**src/rtl/mem_arbiter.sv**
```systemverilog
// mem_arbiter
//   Sole driver of a byte-wide, single-port main memory, shared between the
//   instruction-fetch port and the data (load/store) port. Each accepted
//   request becomes a burst of 1, 2 or 4 little-endian byte accesses. Read
//   bytes are assembled into a zero-extended word.
//
//   Build option: define MEM_ARB_DATA_PRIORITY_EN to make the data port win
//   every contested grant. Left undefined, contested grants alternate
//   round-robin.
//
//   Flow: IDLE -> BUSY (one memory byte per cycle) -> RESP (one-cycle done)
//   -> IDLE.

module mem_arbiter #(
    parameter int ADDR_WIDTH = 17,
    parameter int LEN        = 32,
    parameter int BYTE_SIZE  = 8
) (
    input  logic                  clk,
    input  logic                  rst,

    // instruction fetch port (always a full word)
    input  logic                  inst_req,
    input  logic [ADDR_WIDTH-1:0] inst_addr,
    output logic                  inst_done,
    output logic [LEN-1:0]        inst_data,

    // data load/store port
    input  logic                  data_req,
    input  logic                  data_we,
    input  logic [1:0]            data_size,
    input  logic [ADDR_WIDTH-1:0] data_addr,
    input  logic [LEN-1:0]        data_wdata,
    output logic                  data_done,
    output logic [LEN-1:0]        data_rdata,

    // memory bus
    output logic [ADDR_WIDTH-1:0] mem_vis_addr,
    output logic [1:0]            mem_vis_signal,
    output logic [BYTE_SIZE-1:0]  writen_data,
    input  logic [BYTE_SIZE-1:0]  mem_data
);

    // Memory operation codes.
    localparam logic [1:0] SIG_IDLE      = 2'b00;
    localparam logic [1:0] SIG_READ_INST = 2'b01;
    localparam logic [1:0] SIG_READ_DATA = 2'b10;
    localparam logic [1:0] SIG_WRITE     = 2'b11;

    // A word holds LANES bytes. The byte counter must reach LANES, because a
    // read spends one extra cycle capturing its last byte.
    localparam int LANES  = LEN / BYTE_SIZE;
    localparam int LANE_W = $clog2(LANES);
    localparam int CNT_W  = $clog2(LANES + 1);

    typedef enum logic [1:0] {
        ST_IDLE,
        ST_BUSY,
        ST_RESP
    } state_t;

    typedef enum logic {
        PORT_INST = 1'b0,
        PORT_DATA = 1'b1
    } port_t;

    state_t                state_q;
    state_t                state_d;
    port_t                 grant_q;     // port that owns the current burst
    port_t                 grant_sel;   // port that would win in IDLE this cycle
    logic [ADDR_WIDTH-1:0] base_q;      // latched start address
    logic                  we_q;        // latched store flag
    logic [LEN-1:0]        wdata_q;     // latched store data
    logic [CNT_W-1:0]      n_q;         // burst length in bytes
    logic [CNT_W-1:0]      n_sel;       // burst length of the request in IDLE
    logic [CNT_W-1:0]      cnt_q;       // byte index of the current cycle
    logic [CNT_W-1:0]      cnt_prev;    // byte index captured this cycle
    logic [LANE_W-1:0]     wr_lane;
    logic [LANE_W-1:0]     rd_lane;
    logic [LEN-1:0]        rbuf_q;      // partially assembled read word
    logic [LEN-1:0]        rd_word;     // rbuf_q plus the byte captured this cycle
    logic [LEN-1:0]        inst_data_q;
    logic [LEN-1:0]        data_rdata_q;
    logic                  accept;      // grant a request at the coming edge
    logic                  burst_end;   // last cycle of the burst
    logic                  capture;     // mem_data holds a byte to capture
    logic                  bus_active;  // a byte access is issued this cycle

`ifndef MEM_ARB_DATA_PRIORITY_EN
    port_t                 last_grant_q;
`endif

    // Arbitration: pick the winning port from the current requests.
    // NOTE: Every variable written in an always_comb block gets a default on
    // the first line. Any path that leaves a variable unassigned would infer a
    // latch.
    always_comb begin
        grant_sel = PORT_INST;
`ifdef MEM_ARB_DATA_PRIORITY_EN
        if (data_req) begin
            grant_sel = PORT_DATA;
        end
`else
        if (inst_req && data_req) begin
            grant_sel = (last_grant_q == PORT_INST) ? PORT_DATA : PORT_INST;
        end else if (data_req) begin
            grant_sel = PORT_DATA;
        end
`endif
    end

    // Burst length of the winning request. Fetches are always a full word,
    // and size 11 is treated as a word.
    always_comb begin
        n_sel = CNT_W'(LANES);
        if (grant_sel == PORT_DATA) begin
            case (data_size)
                2'b00:   n_sel = CNT_W'(1);
                2'b01:   n_sel = CNT_W'(2);
                default: n_sel = CNT_W'(LANES);
            endcase
        end
    end

    // State register.
    // NOTE: Sequential state is assigned with <= so that every flop samples
    // values from before the edge, whatever order the blocks are evaluated in.
    always_ff @(posedge clk) begin
        if (rst) begin
            state_q <= ST_IDLE;
        end else begin
            state_q <= state_d;
        end
    end

    // Next state and burst control strobes.
    // A write ends on the edge that commits its last byte. A read needs one
    // more cycle, because the memory returns data a cycle after the address.
    always_comb begin
        state_d   = state_q;
        accept    = 1'b0;
        burst_end = 1'b0;
        case (state_q)
            ST_IDLE: begin
                if (inst_req || data_req) begin
                    accept  = 1'b1;
                    state_d = ST_BUSY;
                end
            end
            ST_BUSY: begin
                if (we_q) begin
                    burst_end = (cnt_q == n_q - CNT_W'(1));
                end else begin
                    burst_end = (cnt_q == n_q);
                end
                if (burst_end) begin
                    state_d = ST_RESP;
                end
            end
            ST_RESP: begin
                // No grant in this cycle. A request still held is seen in IDLE.
                state_d = ST_IDLE;
            end
            default: begin
                state_d = ST_IDLE;
            end
        endcase
    end

    // Byte lanes. The capture lane trails the issue lane by one cycle.
    assign cnt_prev = cnt_q - CNT_W'(1);
    assign wr_lane  = cnt_q[LANE_W-1:0];
    assign rd_lane  = cnt_prev[LANE_W-1:0];
    assign capture  = (state_q == ST_BUSY) && !we_q && (cnt_q != '0);

    // Merge the byte arriving from memory into the partial read word.
    always_comb begin
        rd_word = rbuf_q;
        if (capture) begin
            rd_word[rd_lane*BYTE_SIZE +: BYTE_SIZE] = mem_data;
        end
    end

    // Request latch, byte counter, read assembly and result registers.
    always_ff @(posedge clk) begin
        if (rst) begin
            grant_q      <= PORT_INST;
            base_q       <= '0;
            we_q         <= 1'b0;
            wdata_q      <= '0;
            n_q          <= '0;
            cnt_q        <= '0;
            rbuf_q       <= '0;
            inst_data_q  <= '0;
            data_rdata_q <= '0;
`ifndef MEM_ARB_DATA_PRIORITY_EN
            last_grant_q <= PORT_INST;
`endif
        end else if (accept) begin
            // Snapshot the request. Later changes on the requester inputs
            // have no effect until this burst completes.
            grant_q <= grant_sel;
            n_q     <= n_sel;
            cnt_q   <= '0;
            rbuf_q  <= '0;
`ifndef MEM_ARB_DATA_PRIORITY_EN
            last_grant_q <= grant_sel;
`endif
            if (grant_sel == PORT_DATA) begin
                base_q  <= data_addr;
                we_q    <= data_we;
                wdata_q <= data_wdata;
            end else begin
                base_q  <= inst_addr;
                we_q    <= 1'b0;
                wdata_q <= '0;
            end
        end else if (state_q == ST_BUSY) begin
            cnt_q <= cnt_q + CNT_W'(1);
            if (capture) begin
                rbuf_q <= rd_word;
            end
            // Publish a completed read to its port. The value holds until
            // that port's next completed read.
            if (burst_end && !we_q) begin
                if (grant_q == PORT_INST) begin
                    inst_data_q <= rd_word;
                end else begin
                    data_rdata_q <= rd_word;
                end
            end
        end
    end

    // The bus is driven only while bytes are still being issued. It is forced
    // idle during reset, so a burst aborted mid-way commits no further bytes.
    assign bus_active = (state_q == ST_BUSY) && (cnt_q < n_q) && !rst;

    // Memory bus drive.
    always_comb begin
        mem_vis_addr   = '0;
        mem_vis_signal = SIG_IDLE;
        writen_data    = '0;
        if (bus_active) begin
            mem_vis_addr = base_q + ADDR_WIDTH'(cnt_q);
            if (we_q) begin
                mem_vis_signal = SIG_WRITE;
                writen_data    = wdata_q[wr_lane*BYTE_SIZE +: BYTE_SIZE];
            end else if (grant_q == PORT_INST) begin
                mem_vis_signal = SIG_READ_INST;
            end else begin
                mem_vis_signal = SIG_READ_DATA;
            end
        end
    end

    // Only the port that owns the burst sees done, and only in RESP.
    assign inst_done  = (state_q == ST_RESP) && (grant_q == PORT_INST) && !rst;
    assign data_done  = (state_q == ST_RESP) && (grant_q == PORT_DATA) && !rst;
    assign inst_data  = inst_data_q;
    assign data_rdata = data_rdata_q;

endmodule
```
**config.mk**
```make
export PLATFORM = ihp-sg13g2
export DESIGN_NAME = mem_arbiter
export DESIGN_NICKNAME = d
export VERILOG_FILES = /design/src/rtl/mem_arbiter.sv
export SDC_FILE = /design/constraint.sdc
export NUM_CORES = 1
export LEC_CHECK = 0
export BUFFER_PORTS_ARGS = -buffer_cell sg13g2_buf_2
export CAP_MARGIN = 20
export CELL_PAD_IN_SITES_DETAIL_PLACEMENT = 1
export CELL_PAD_IN_SITES_GLOBAL_PLACEMENT = 1
export CORE_MARGIN = 30
export CORE_UTILIZATION = 40
export DETAILED_ROUTE_END_ITERATION = 8
export PLACE_DENSITY = 0.74
export SETUP_SLACK_MARGIN = 0.4
export SYNTH_ARGS = -nofsm -noshare
export SYNTH_HDL_FRONTEND = slang
export SYNTH_SLANG_ARGS = --single-unit
```
**constraint.sdc**
```tcl
create_clock -name clk -period 1.5 [get_ports clk]
set_input_delay 0.225 -clock clk [delete_from_list [all_inputs] [get_ports clk]]
set_output_delay 0.225 -clock clk [all_outputs]
set_load 0.02 [all_outputs]
```
Yosys cells after proc, flatten, opt, wreduce, memory -nomap -nowiden
Cells that the tools add are included.
- bits in latches: 0
- input port bits: 81
- bits in registers: 155
- logic and storage cells: 73
- ROM bits: 0
- bits in writable memories: 0
- output and inout bits: 93
- memories: 0
- shift operators: 3
- bitwise gates (word level): 2
- $lt $le $gt $ge: 1
- reduce and logical (&&, ||, !) cells: 21
- multiply operators: 0
- divide/modulo/power cells: 0
- add/subtract/negate cells: 5
- eq/ne operators: 7
- mux-type cells: 24
- operators by type and width (cell ; number):
    32-bit 2-to-1 mux ; 2
    17-bit 2-to-1 mux ; 2
    5-bit negator with 34-bit output ; 1
    8-bit by 34-bit variable shift with 32-bit output (first input constant) ; 1
    8-bit by 34-bit indexed part select with 32-bit output ; 1
    32-bit bitwise mux ; 1
    32-bit by 6-bit indexed part select with 8-bit output ; 1
    17-bit by 3-bit adder with 17-bit output ; 1
    8-bit 2-to-1 mux ; 2
    1-bit logical AND ; 10
    2-bit 2-to-1 mux ; 5
    1-bit 2-to-1 mux ; 9
    4-bit AND reduction ; 2
    3-bit == test ; 2
    3-bit one-hot mux with 2 select lines ; 1
    2-bit by 1-bit == test with 1-bit output (second input constant) ; 2
    2-bit zero test ; 2
    2-bit != test (second input constant) ; 2
    2-bit one-hot mux with 2 select lines ; 1
    2-bit AND reduction ; 2
    3-bit by 1-bit adder with 3-bit output (second input constant) ; 1
    3-bit less-than comparator ; 1
    3-bit 2-to-1 mux ; 1
    3-bit nonzero test ; 1
    other kinds (7) ; 9

Longest topological paths before layout
Gate-level depths: netlist of run 1.
- depth after elaboration: 7
- depth in mapped cells: 8
- gate-level depth less buffers: 5

Worst setup path after synthesis of run 1
Ideal clock, no wire load.
- kind: register -> register
- from: register cnt_q[2]
- to: register inst_data_q[10] (netlist: inst_data[10])
- clock period less this slack: 1352 ps
- stages on the path, launching flop included: 9
- required time: 1372 ps
- arrival: 1224 ps
- slack: 148 ps
- setup time: 128 ps
- path buffers: 3
- path through: dfrbpq_1 > buf_16 > xor2_1 > or4_1 > buf_4 > nor4_2 > buf_8 > nor2_2 > nor3_2
- cells in the longest elaborated chain, start to end: 6
- elaborated cells on any way between the ends: 10
- those cells by class: eq/ne (2); mux (4); reduce/logical (4)
- ends and longest elaborated chain (what ; RTL line ; source):
    start, declared ; 76 ; logic [CNT_W-1:0] cnt_q;
    start signal, assigned ; 219 ; cnt_q <= cnt_q + CNT_W'(1);
    3-bit == test, on equally long branches ; 154, 152 ;
    1-bit 2-to-1 mux ; 151 ; if (we_q) begin
    1-bit 2-to-1 mux (2 in a row) ; 143 ; case (state_q)
    1-bit logical AND ; 225 ; if (burst_end && !we_q) begin
    4-bit AND reduction (no source line) ; n/a ;
    end signal, assigned ; 227 ; inst_data_q <= rd_word;
    end, declared ; 82 ; logic [LEN-1:0] inst_data_q;
Several ways; a longest one is shown, not always the timed one. The select of a mux whose other input is x is not followed.
A chain may end at the register's enable or synchronous reset.

Worst setup path in the final report of run 1
- from: register cnt_q[1]
- to: output mem_vis_addr[10]
- cells in the longest elaborated chain, start to end: 4
- elaborated cells on any way between the ends: 5
- those cells by class: add/sub (1); order compare (1); mux (1); reduce/logical (2)
- ends and longest elaborated chain (what ; RTL line ; source):
    branches (longest 3 deep; another with 17-bit by 3-bit adder with 17-bit output) ; n/a ;
    17-bit 2-to-1 mux * ; 244 ; if (bus_active) begin
    end, declared ; 38 ; output logic [ADDR_WIDTH-1:0] mem_vis_addr,
Every way passes the cells marked *.

==> summary.txt, run 1 <==
Floorplan
  – Ports: 174
  – Die ar.: 61600 sq um
  – Initial Util: 40.8%
  – Core Region: 34800 sq um
  – Die height: 248 um
  – Rows: 49
  – Die W: 248 um
  – Tap cells: 0

Yosys
  – Sequential element share of the synthesized area: roughly 54%
  – Post-synth top area cell: dfrbpq_1
  – Simple-Gate Fraction of Synth Area: 25.5%
  – Synth cell types: 34
  – Synthesis Warnings: 1
  – Syn_area_per_cell: approximately 18 sq um
  – Mux share of post-synthesis cell area: under 10%
  – Main combinational cell family by area after synthesis: simple AND/OR/NAND/NOR gates
  – Most instantiated library cell after synthesis: nor2_1
  – Ys flop type: dfrbpq_1
  – Synth Instances: 771
  – Share of the synthesized area in the top cell type: approximately 54%
  – Top post-synthesis cells by area: dfrbpq_1 (54%), nor2_1 (9.4%), nor3_2 (6.9%)
  – Cell Area, Synth: 14200 sq um
  – Complex-gate fraction of the synthesized area: 3.64%
  – XOR/XNOR Fraction of Synth Area: 2.46%
  – Most frequent cells after synthesis: nor2_1 (184), dfrbpq_1 (155), nor3_2 (60)
  – Synth Register Bits: 155

Layout
  – # diodes: 0
  – Util after Layout: between 60% and 70%
  – Fillers: 2141
  – Final #Nets: roughly 1300
  – Share of post-route cells with drive strength above 1: 43.4%
  – Area grow syn2layout: 47.7%

Timing
  – Clock Skew: 0.00586 ns
  – Hold Vio Cnt, Final: 0
  – Final setup viols: 33
  – Slew margin rel.: 85.2%
  – Final worst path period need: 1.68 ns
  – Slew @ Worst Pin: 0.371 ns
  – Worst hold margin: 0.0362 ns
  – Max-fanout violation count: 1
  – RSZ-0062 raised after global routing: yes
  – Setup ws final: -0.179 ns
  – Tcrit/Tclk final: 112%
  – F_max: 595 MHz
  – Max-slew violation count: 0
  – Setup TNS: -3.88 ns

Flow run
  – Maxcap violations: 0

Routing
  – Remaining DRCs: 0
  – Drt wl/cell: between 20 and 30 um
  – Average via count per standard cell: 5.12
  – Post-route ant nets: 0
  – Routed WL: 36100 um
  – Drt first pass iters: 4
  – Starting DRT DRC Count: 284
  – Routed vias: 6369

GRT
  – Gr ovfl total: 0
  – Vias in the first global route: 7012
  – Pin count of the biggest net entering global routing: 17
  – Initial antenna violation count: 0
  – Overall Global Routing Usage: roughly 7.4%
  – First-pass GRT wire length: 51600 um

Placed design
  – Pre-CTS setup slack: -0.0280 ns
  – Routability congestion estimate: 0.552
  – DP HPWL: 26600 um
  – Buffers on Ports: around 170

Run status
  – Failing checks: fanout limit, setup timing
  – Run status: finished, violations left

Critical path
  – WS Path Type: reg -> out
  – CP required: 1.27 ns
  – Worst Setup Start Kind: register
  – CP max FO: 7
  – Crit path DAT: 1.45 ns
  – CP Capture Type: primary output

Clocking
  – CTS Buffer Depth: 3
  – CTS Buf Count: 49
  – CTS tree: done
  – Clk sinks: 155
  – Clk Latency, worst-skew pair: around 0.37 ns
  – Hold Buf Count CTS: 0
  – H-tree Lvls: 5
  – CTS clk-pin slew, worst paths: 0.03 ns
  – Root buf cell: buf_8

Pwr
  – Cell Pwr Density: 590 nW/um^2
  – VDD IR max: approximately 7.7 mV
  – Leak: 925 nW
  – Power Total: 0.0124 W

Min path
  – Hold WC Path Type: in -> reg
-- sequential cells by signal, summed over array words and instances (netlist names) --
name          cells
base_q           17
cnt_q             3
data_rdata       32
inst_data        32
last_grant_q      1
n_q               3
rbuf_q           32
state_q           2
wdata_q          32
we_q              1
-- through the flow --
step                std cells  area [sq um]
global route             1244         20900
floorplan                 925         15400
global placement         1126         17100
finish                   1244         20900
CTS                      1203         19500
detailed placement       1126         17100
-- layer usage --
| metal | vias up | wire, um | part of all wire [%] | global-route usage [%] |
|---|---|---|---|---|
| Metal5 | - | 0 | 0 | 0 |
| Metal2 | 2844 | 20300 | 56 | 18.1 |
| Metal1 | 3489 | - | - | - |
| Metal4 | 0 | 177 | 0.49 | 0.0562 |
| Metal3 | 36 | 15700 | 43 | 12.0 |
-- power breakdown --
group | switching [W] | internal (W) | total, W
clock | 0.00143 | 0.00318 | 0.00461
combinational | 0.000841 | 0.000801 | 0.00164
sequential | 0.000127 | 0.00599 | 0.00611
total | 0.00240 | 0.00997 | 0.0124
-- cells in the final DEF, fill, tap and decap left out --
cell / synthesis / layout
buf_2: 5 / 172
tiehi: 1 / 155
dfrbpq_1: 155 / 143
nor2_1: 184 / 105
buf_8: 7 / 97
nor2_2: 10 / 89
buf_1: 48 / 72
nor3_2: 60 / 71
inv_1: 41 / 42
and2_1: 40 / 39
a22oi_1: 36 / 36
mux2_2: 2 / 34
buf_16: 1 / 26
nor3_1: 29 / 18
mux2_1: 49 / 17
xor2_1: 15 / 15
nor2b_2: 0 / 12
dfrbpq_2: 0 / 12
nand4_1: 11 / 11
buf_4: 2 / 10
nand3_1: 9 / 9
xnor2_1: 9 / 9
mux4_1: 8 / 8
nand2_1: 7 / 7
nor4_2: 2 / 5
nand2b_1: 5 / 4
a21oi_1: 8 / 4
a21oi_2: 0 / 4
inv_2: 0 / 4
o21ai_1: 3 / 3
a21o_1: 2 / 2
nand3b_1: 1 / 1
and3_1: 2 / 1
and3_2: 0 / 1
or2_2: 1 / 1
or2_1: 1 / 1
nand2b_2: 0 / 1
nor2b_1: 13 / 1
or4_1: 1 / 1
and2_2: 0 / 1
-- worst paths after layout --
path | endpoint | slack [ns] | cells past startpoint | startpoint
setup / recovery | mem_vis_addr[10] | -0.18 | 8 | cnt_q[1]
hold / removal | wdata_q[22] | 0.04 | 3 | data_wdata[22]
setup reg to reg | data_rdata[11] | -0.01 | 12 | cnt_q[1]
hold reg to reg | data_rdata[25] | 0.31 | 2 | data_rdata[25]
-- repair_timing --
item	CTS	global route
setup endpoints to repair	175	175
pin swaps	23	52
setup buffers	22	41
hold endpoints to repair	0	0
gates resized for setup	106	204
-- critical path, cell delays in order (launching register included) --
cell and delay (ns):
dfrbpq_2 0.21, a22oi_1 0.11, o21ai_1 0.13, buf_4 0.15, buf_8 0.08, nand4_1 0.10
xnor2_1 0.14, nor2_2 0.09, buf_8 0.09
-- cells by family (layout without fill, tap and decap cells) --
logic type,after synthesis,after routing
muxes,59,59
buffers and inverters,104,423
xor gates and xnor gates,24,24
DFF,155,155
and+or+nand+nor,379,379
AOI/OAI and AO/OA,49,49
other,1,155
-- final cells by class --
| class | count | area, sq um | share of cell area (%) |
|---|---|---|---|
| clock inverter | 5 | 27.2 | 0.130 |
| clock buffer | 50 | 1510 | 7.22 |
| timing repair buffer | 327 | 4180 | 20.0 |
| inverter | 41 | 230 | 1.10 |
| tie | 155 | 1120 | 5.37 |
| multi-input combinational | 511 | 6240 | 29.8 |
| sequential | 155 | 7620 | 36.4 |
Note: power is estimated with default switching activity, not from simulation.
==> run 2: changes to the inputs <==
--- a/config.mk
+++ b/config.mk
@@ -12,7 +12,7 @@
 export CORE_MARGIN = 30
 export CORE_UTILIZATION = 40
 export DETAILED_ROUTE_END_ITERATION = 8
-export PLACE_DENSITY = 0.74
+export PLACE_DENSITY_LB_ADDON = 0.1
 export SETUP_SLACK_MARGIN = 0.4
 export SYNTH_ARGS = -nofsm -noshare
 export SYNTH_HDL_FRONTEND = slang
==> run 2 against run 1 <==
Against the previous run: the flow still finishes with violations (fanout limit, setup timing); clock power about the same; clock-buffer cell count unchanged; total power rose by 0.39%; highest routed layer is now Metal5.
==> summary.txt, run 2 (synthesis gave the netlist of run 1 again) <==
Run status
  – Run status: finished, violations left
  – Failing checks: fanout limit, setup timing

Routing
  – Routed vias: 6288 (-1.3%)
  – Average via count per standard cell: 5.06 (-1.2%)
  – Routed WL: 35600 um (-1.5%)
  – Drt wl/cell: 28.6 um (-1.4%)
  – Post-route ant nets: 0 (unchanged)
  – Starting DRT DRC Count: 209 (-26%)
  – Remaining DRCs: 0 (unchanged)
  – Drt first pass iters: 4 (unchanged)

Floorplan
  – Ports: 174 (unchanged)
  – Core Region: 34800 sq um (unchanged)
  – Rows: 49 (unchanged)
  – Die W: 248 um (unchanged)
  – Initial Util: 40.8% (unchanged)
  – Tap cells: 0 (unchanged)
  – Die height: 248 um (unchanged)
  – Die ar.: 61600 sq um (unchanged)

Placed design
  – DP HPWL: 26700 um (+0.38%)
  – Pre-CTS setup slack: 0.0108 ns (+0.0388 ns)
  – Placed Instances: 1118 (-0.71%)
  – Dpl cell area: 17000 sq um (-0.51%)
  – Buffers on Ports: 173 (unchanged)
  – Routability congestion estimate: 0.548 (-0.67%)

Flow run
  – Maxcap violations: 0 (unchanged)

Critical path
  – Setup crit end: mem_vis_addr[5]
  – CP required: 1.27 ns (about the same)
  – CP Capture Type: primary output
  – Crit path DAT: 1.47 ns (+0.02 ns)
  – CP max FO: 7 (unchanged)
  – R2r worst-path depth: 11 (-1)
  – CP startpoint: cnt_q[1]
  – Origin of the critical flop-to-flop path: cnt_q[1]
  – Crit path largest cell delay: 0.21 ns (about the same)
  – Critical-path top delay cell: dfrbpq_2
  – Reg-to-reg slack, setup: 0.08 ns (+0.09 ns)
  – Most Frequent Cell on Critical Path: buf_2
  – WS Path Type: reg -> out
  – Worst Setup Start Kind: register
  – CP cell instances: a22oi_1, o21ai_1, buf_2, nand4_1, xor2_1, nor2_2, buf_2
  – Reg-to-Reg End: data_rdata[3]

Min path
  – Hold WC Path Type: in -> reg
  – Worst Hold Depth: 3 (unchanged)

Clocking
  – Clk sinks: 155 (unchanged)
  – CTS Buf Count: 49 (unchanged)
  – Hold Buf Count CTS: 0 (unchanged)
  – Root buf cell: buf_8
  – Clk Latency, worst-skew pair: 0.37 ns (about the same)
  – H-tree Lvls: 5 (unchanged)
  – CTS clk-pin slew, worst paths: 0.03 ns (about the same)
  – CTS Buffer Depth: 3 (unchanged)
  – CTS tree: done

Timing
  – Final worst path period need: 1.70 ns (+0.0158 ns)
  – Slew @ Worst Pin: 0.255 ns (-0.117 ns)
  – Max-fanout violation count: 1 (unchanged)
  – Tcrit/Tclk final: 113% (+1.1 points)
  – Setup ws final: -0.195 ns (-0.0158 ns)
  – F_max: 590 MHz (-0.93%)
  – Final setup viols: 26 (-21%)
  – RSZ-0062 raised after global routing: yes
  – Max-slew violation count: 0 (unchanged)
  – Hold Vio Cnt, Final: 0 (unchanged)
  – Slew margin rel.: 89.8% (+4.7 points)
  – Clock Skew: 0.00624 ns (+0.000382 ns)

Layout
  – Final #Nets: 1320 (-0.076%)
  – Share of post-route cells with drive strength above 1: 44.9% (+1.5 points)
  – Area grow syn2layout: 47.8% (about the same)
  – Fillers: 2167 (+1.2%)
  – Cell Count, Final, Fillers Out: 1243 (-0.080%)
  – Most common cell after layout, fill and taps aside: buf_2
  – # diodes: 0 (unchanged)
  – Most frequent cells in the layout: buf_2 (180), tiehi (155), dfrbpq_1 (142)
  – Final Instance Area: 20900 sq um (about the same)

GRT
  – First-pass GRT wire length: 51200 um (-0.71%)
  – Overall Global Routing Usage: 7.40% (about the same)
  – Vias in the first global route: 6876 (-1.9%)
  – Initial antenna violation count: 0 (unchanged)
  – Pin count of the biggest net entering global routing: 17 (unchanged)
  – Gr ovfl total: 0 (unchanged)

Pwr
  – VDD IR max: 8.84 mV (+14%)
  – Leak: 925 nW (about the same)
  – Cell Pwr Density: 592 nW/um^2 (+0.34%)
  – Power Total: 0.0124 W (+0.39%)
-- run 2: critical path: cells and delay by family, from the launching register on --
kind	cells	cell delay (ns)
AO/OA/AOI/OAI	2	0.29
buffers and inverters	2	0.28
flip-flops	1	0.21
AND/OR/NAND/NOR	2	0.19
XOR/XNOR	1	0.14
-- run 2: layout make-up --
type	count	area (sq um)	share of cell area (%)
Sequential cell	155	7620	36.4
Clock buffer	50	1510	7.22
Tie cell	155	1120	5.37
Inverter	41	227	1.08
Clock inverter	5	27.2	0.130
Timing Repair Buffer	326	4110	19.6
Multi-Input combinational cell	511	6330	30.2
-- run 2: where the power goes --
part / total, W / internal (W) / switching (W)
registers: 0.00613 / 0.00599 / 0.000138
logic: 0.00169 / 0.000844 / 0.000847
clock network: 0.00459 / 0.00318 / 0.00141
-- run 2: repair_timing --
action / 4_1_cts / 5_1_grt
endpoints found under the setup margin: 176 / 168
setup buffers: 33 / 37
pin swaps: 27 / 96
resized for setup: 214 / 102
-- run 2: how the worst min path moves through the flow --
stage | from | endpoint | slack, ns
finish | data_wdata[20] | wdata_q[20] | 0.03
global route | data_wdata[12] | wdata_q[12] | 0.003
CTS | data_wdata[20] | wdata_q[20] | 0.007
detailed placement | data_rdata[26] | data_rdata[26] | 0.30
global placement | data_rdata[25] | data_rdata[25] | 0.30
floorplan | n_q[1] | n_q[1] | 0.29
-- run 2: per-layer routing --
layer / vias up / global-route usage, % / routed length [um]
Metal5: - / 0 / 15
Metal4: 2 / 0 / 222
Metal3: 28 / 11.6 / 14800
Metal2: 2779 / 18.7 / 20500
Metal1: 3479 / - / -
-- run 2: stage by stage --
| stage | TNS, ns | util, % | hold WS, ns |
|---|---|---|---|
| after floorplan | 0 | - | 0.290 |
| after global placement | 0 | 48.9 | 0.300 |
| after detailed placement | 0 | 48.9 | 0.300 |
| after CTS | -3.31 | 57.7 | 0.00653 |
| after global routing | -5.99 | 60.3 | 0.00309 |
| final | -2.77 | 60.3 | 0.0344 |
==> run 3: changes to the inputs <==
--- a/config.mk
+++ b/config.mk
@@ -10,9 +10,10 @@
 export CELL_PAD_IN_SITES_DETAIL_PLACEMENT = 1
 export CELL_PAD_IN_SITES_GLOBAL_PLACEMENT = 1
 export CORE_MARGIN = 30
-export CORE_UTILIZATION = 40
+export CORE_UTILIZATION = 45
 export DETAILED_ROUTE_END_ITERATION = 8
 export PLACE_DENSITY_LB_ADDON = 0.1
+export RECOVER_POWER = 25
 export SETUP_SLACK_MARGIN = 0.4
 export SYNTH_ARGS = -nofsm -noshare
 export SYNTH_HDL_FRONTEND = slang
==> run 3 against run 2 <==
Against the previous run: the flow still finishes with violations (fanout limit, setup timing); sequential share of layout area increased by 0.55 points; clock-buffer cell count unchanged; clock power about the same; final area decreased by 1.6%; critical path depth decreased by 1; non-clock buffer count decreased by 27; critical endpoint is now writen_data[0].
==> summary.txt, run 3 (synthesis gave the netlist of run 1 again) <==
Critical path
  – CP Capture Type: primary output
  – WS Path Type: reg -> out
  – CP max FO: 8 (+1)
  – Reg-to-Reg End: data_rdata[14]
  – Worst Setup Start Kind: register
  – Crit path DAT: 1.45 ns (-0.02 ns)
  – Origin of the critical flop-to-flop path: cnt_q[1]
  – Reg-to-reg slack, setup: -0.11 ns (-0.19 ns)
  – CP required: 1.27 ns (about the same)
  – R2r worst-path depth: 13 (+2)

GRT
  – First-pass GRT wire length: 54200 um (+5.8%)
  – Initial antenna violation count: 0 (unchanged)
  – Pin count of the biggest net entering global routing: 17 (unchanged)
  – Overall Global Routing Usage: 8.62% (+1.2 points)
  – Vias in the first global route: 7219 (+5.0%)
  – Gr ovfl total: 0 (unchanged)

Run status
  – Failing checks: fanout limit, setup timing
  – Run status: finished, violations left

Layout
  – Util after Layout: 67.0% (+6.7 points)
  – Multi-input logic area: 6290 sq um (-0.77%)
  – # diodes: 0 (unchanged)
  – Most common cell after layout, fill and taps aside: tiehi
  – Final #Nets: 1293 (-2.0%)
  – Fillers: 1901 (-12%)
  – Share of post-route cells with drive strength above 1: 41.6% (-3.3 points)
  – Area grow syn2layout: 45.5%
  – Seq. cell area: 7610 sq um (about the same)
  – Most frequent cells in the layout: tiehi (155), dfrbpq_1 (145), buf_2 (135)

Floorplan
  – Ports: 174 (unchanged)
  – Initial Util: 46.0% (+5.2 points)
  – Rows: 46 (-6.1%)
  – Core Region: 30800 sq um (-11%)
  – Tap cells: 0 (unchanged)
  – Die W: 237 um (-4.3%)
  – Die height: 237 um (-4.3%)
  – Die ar.: 56400 sq um (-8.5%)

Pwr
  – Leak: 681 nW (-26%)
  – Int Pwr: 0.00991 W (-0.98%)
  – Combinational power share: 12.9% (-0.7 points)
  – Cell Pwr Density: 599 nW/um^2 (+1.1%)
  – Switching Fraction: 19.7% (+0.38 points)
  – Power Total: 0.0123 W (-0.51%)
  – Clk pwr share: 37.4% (+0.4 points)
  – P_sw: 0.00243 W (+1.4%)
  – VDD IR max: 26.7 mV (+200%)
  – Seq pwr share: 49.7% (+0.3 points)

Placed design
  – DP HPWL: 26700 um (+0.16%)
  – Buffers on Ports: 173 (unchanged)
  – Pre-CTS setup slack: 0.0552 ns (+0.0444 ns)
  – Routability congestion estimate: 0.563 (+2.7%)

Timing
  – Max-fanout violation count: 1 (unchanged)
  – Hold Vio Cnt, Final: 0 (unchanged)
  – Max-slew violation count: 0 (unchanged)
  – Final worst path period need: 1.67 ns (-0.0219 ns)
  – Clock Skew: 0.0153 ns (+0.00910 ns)
  – Tcrit/Tclk final: 112% (-1.5 points)
  – Slew margin rel.: 89.7% (-0.18 points)
  – Setup TNS: -7.13 ns (-4.36 ns)
  – Setup ws final: -0.173 ns (+0.0219 ns)
  – Final setup viols: 87 (+230%)
  – Worst hold margin: 0.0176 ns (-0.0168 ns)
  – Slew @ Worst Pin: 0.259 ns (+0.00458 ns)
  – F_max: 598 MHz (+1.3%)
  – RSZ-0062 raised after global routing: yes

Clocking
  – Clk Latency, worst-skew pair: 0.37 ns (about the same)
  – Hold Buf Count CTS: 0 (unchanged)
  – Clk sinks: 155 (unchanged)
  – CTS Buffer Depth: 3 (unchanged)
  – Root buf cell: buf_8
  – CTS tree: done
  – CTS Buf Count: 49 (unchanged)
  – CTS clk-pin slew, worst paths: 0.03 ns (about the same)
  – H-tree Lvls: 5 (unchanged)

Routing
  – DR WL Metal3: 15700 um (+6.0%)
  – Remaining DRCs: 0 (unchanged)
  – Drt wl/cell: 30.7 um (+7.4%)
  – Drt first pass iters: 4 (unchanged)
  – Metal2 Wirelength: 21300 um (+4.2%)
  – Post-route ant nets: 0 (unchanged)
  – Average via count per standard cell: 5.32 (+5.1%)
  – Routed vias: 6466 (+2.8%)
  – Metal4 wire len: 297 um (+34%)
  – Routed WL: 37400 um (+5.1%)
  – Starting DRT DRC Count: 258 (+23%)

Flow run
  – Maxcap violations: 0 (unchanged)

Min path
  – Hold EP: cnt_q[0]
  – Hold Path Origin: rst
  – Worst Hold Depth: 2 (-1)
  – Hold WC Path Type: in -> reg
## run 3: cell count changes in the layout (fill, tap and decap cells not counted), moves of 3 or more
cell      previous run  this run
buf_1               73        85
nor3_1              15        22
buf_8               82        78
nor3_2              74        67
buf_2              180       135
mux2_1              21        24
buf_4               11        21
dfrbpq_2            13        10
dfrbpq_1           142       145
mux2_2              30        27
## run 3: cell type report
cell class,instances,share of cell area [%]
clock inverter,5,0.132
sequential,155,36.9
inverter,41,1.10
multi-input combinational,511,30.5
timing repair buffer,299,18.6
tie,155,5.45
clock buffer,50,7.33
## run 3: worst max-delay path, cell delays in order (launching register included)
cell and delay (ns):
dfrbpq_1 0.24, nor2b_2 0.16, nand3b_1 0.10, a21o_1 0.15, or2_2 0.24, nor2b_2 0.10, buf_8 0.10
## run 3: power by group through the flow
stage,clock network (W),logic [W],registers (W)
3_3_place_gp,0,0.00122,0.00616
6_report,0.00462,0.00159,0.00613
3_5_place_dp,0,0.00124,0.00616
2_1_floorplan,0,0.000774,0.00620
4_1_cts,0.00466,0.00150,0.00613
5_1_grt,0.00486,0.00174,0.00616
## run 3: per-stage QoR
stage	cell area [sq um]	cells
CTS	20200	1204
finish	20600	1216
detailed placement	17000	1120
global placement	17000	1120
global route	20600	1216
floorplan	15400	925
## run 3: worst max path at each step
stage	from	to	slack [ns]	depth (start not counted)
CTS	cnt_q[1]	mem_vis_addr[5]	-0.18	7
detailed placement	cnt_q[1]	inst_data[4]	0.06	6
floorplan	cnt_q[2]	inst_data[10]	0.16	8
global route	cnt_q[1]	mem_vis_addr[5]	-0.32	7
global placement	cnt_q[1]	inst_data[4]	0.07	6
finish	state_q[0]	writen_data[0]	-0.17	6
## run 3: layer usage
layer / GRT usage (%) / up-vias / share of wire [%]
Metal2: 22.1 / 2986 / 57
Metal5: 0 / - / 0
Metal1: - / 3429 / -
Metal4: 0 / 0 / 0.79
Metal3: 13.3 / 51 / 42
## run 3: repair_timing
item / 4_1_cts / 5_1_grt
setup buffers: 29 / 12
hold endpoints to repair: 0 / 0
resized for setup: 214 / 95
pin swaps: 59 / 35
cloned: 0 / 0
endpoints found under the setup margin: 168 / 175
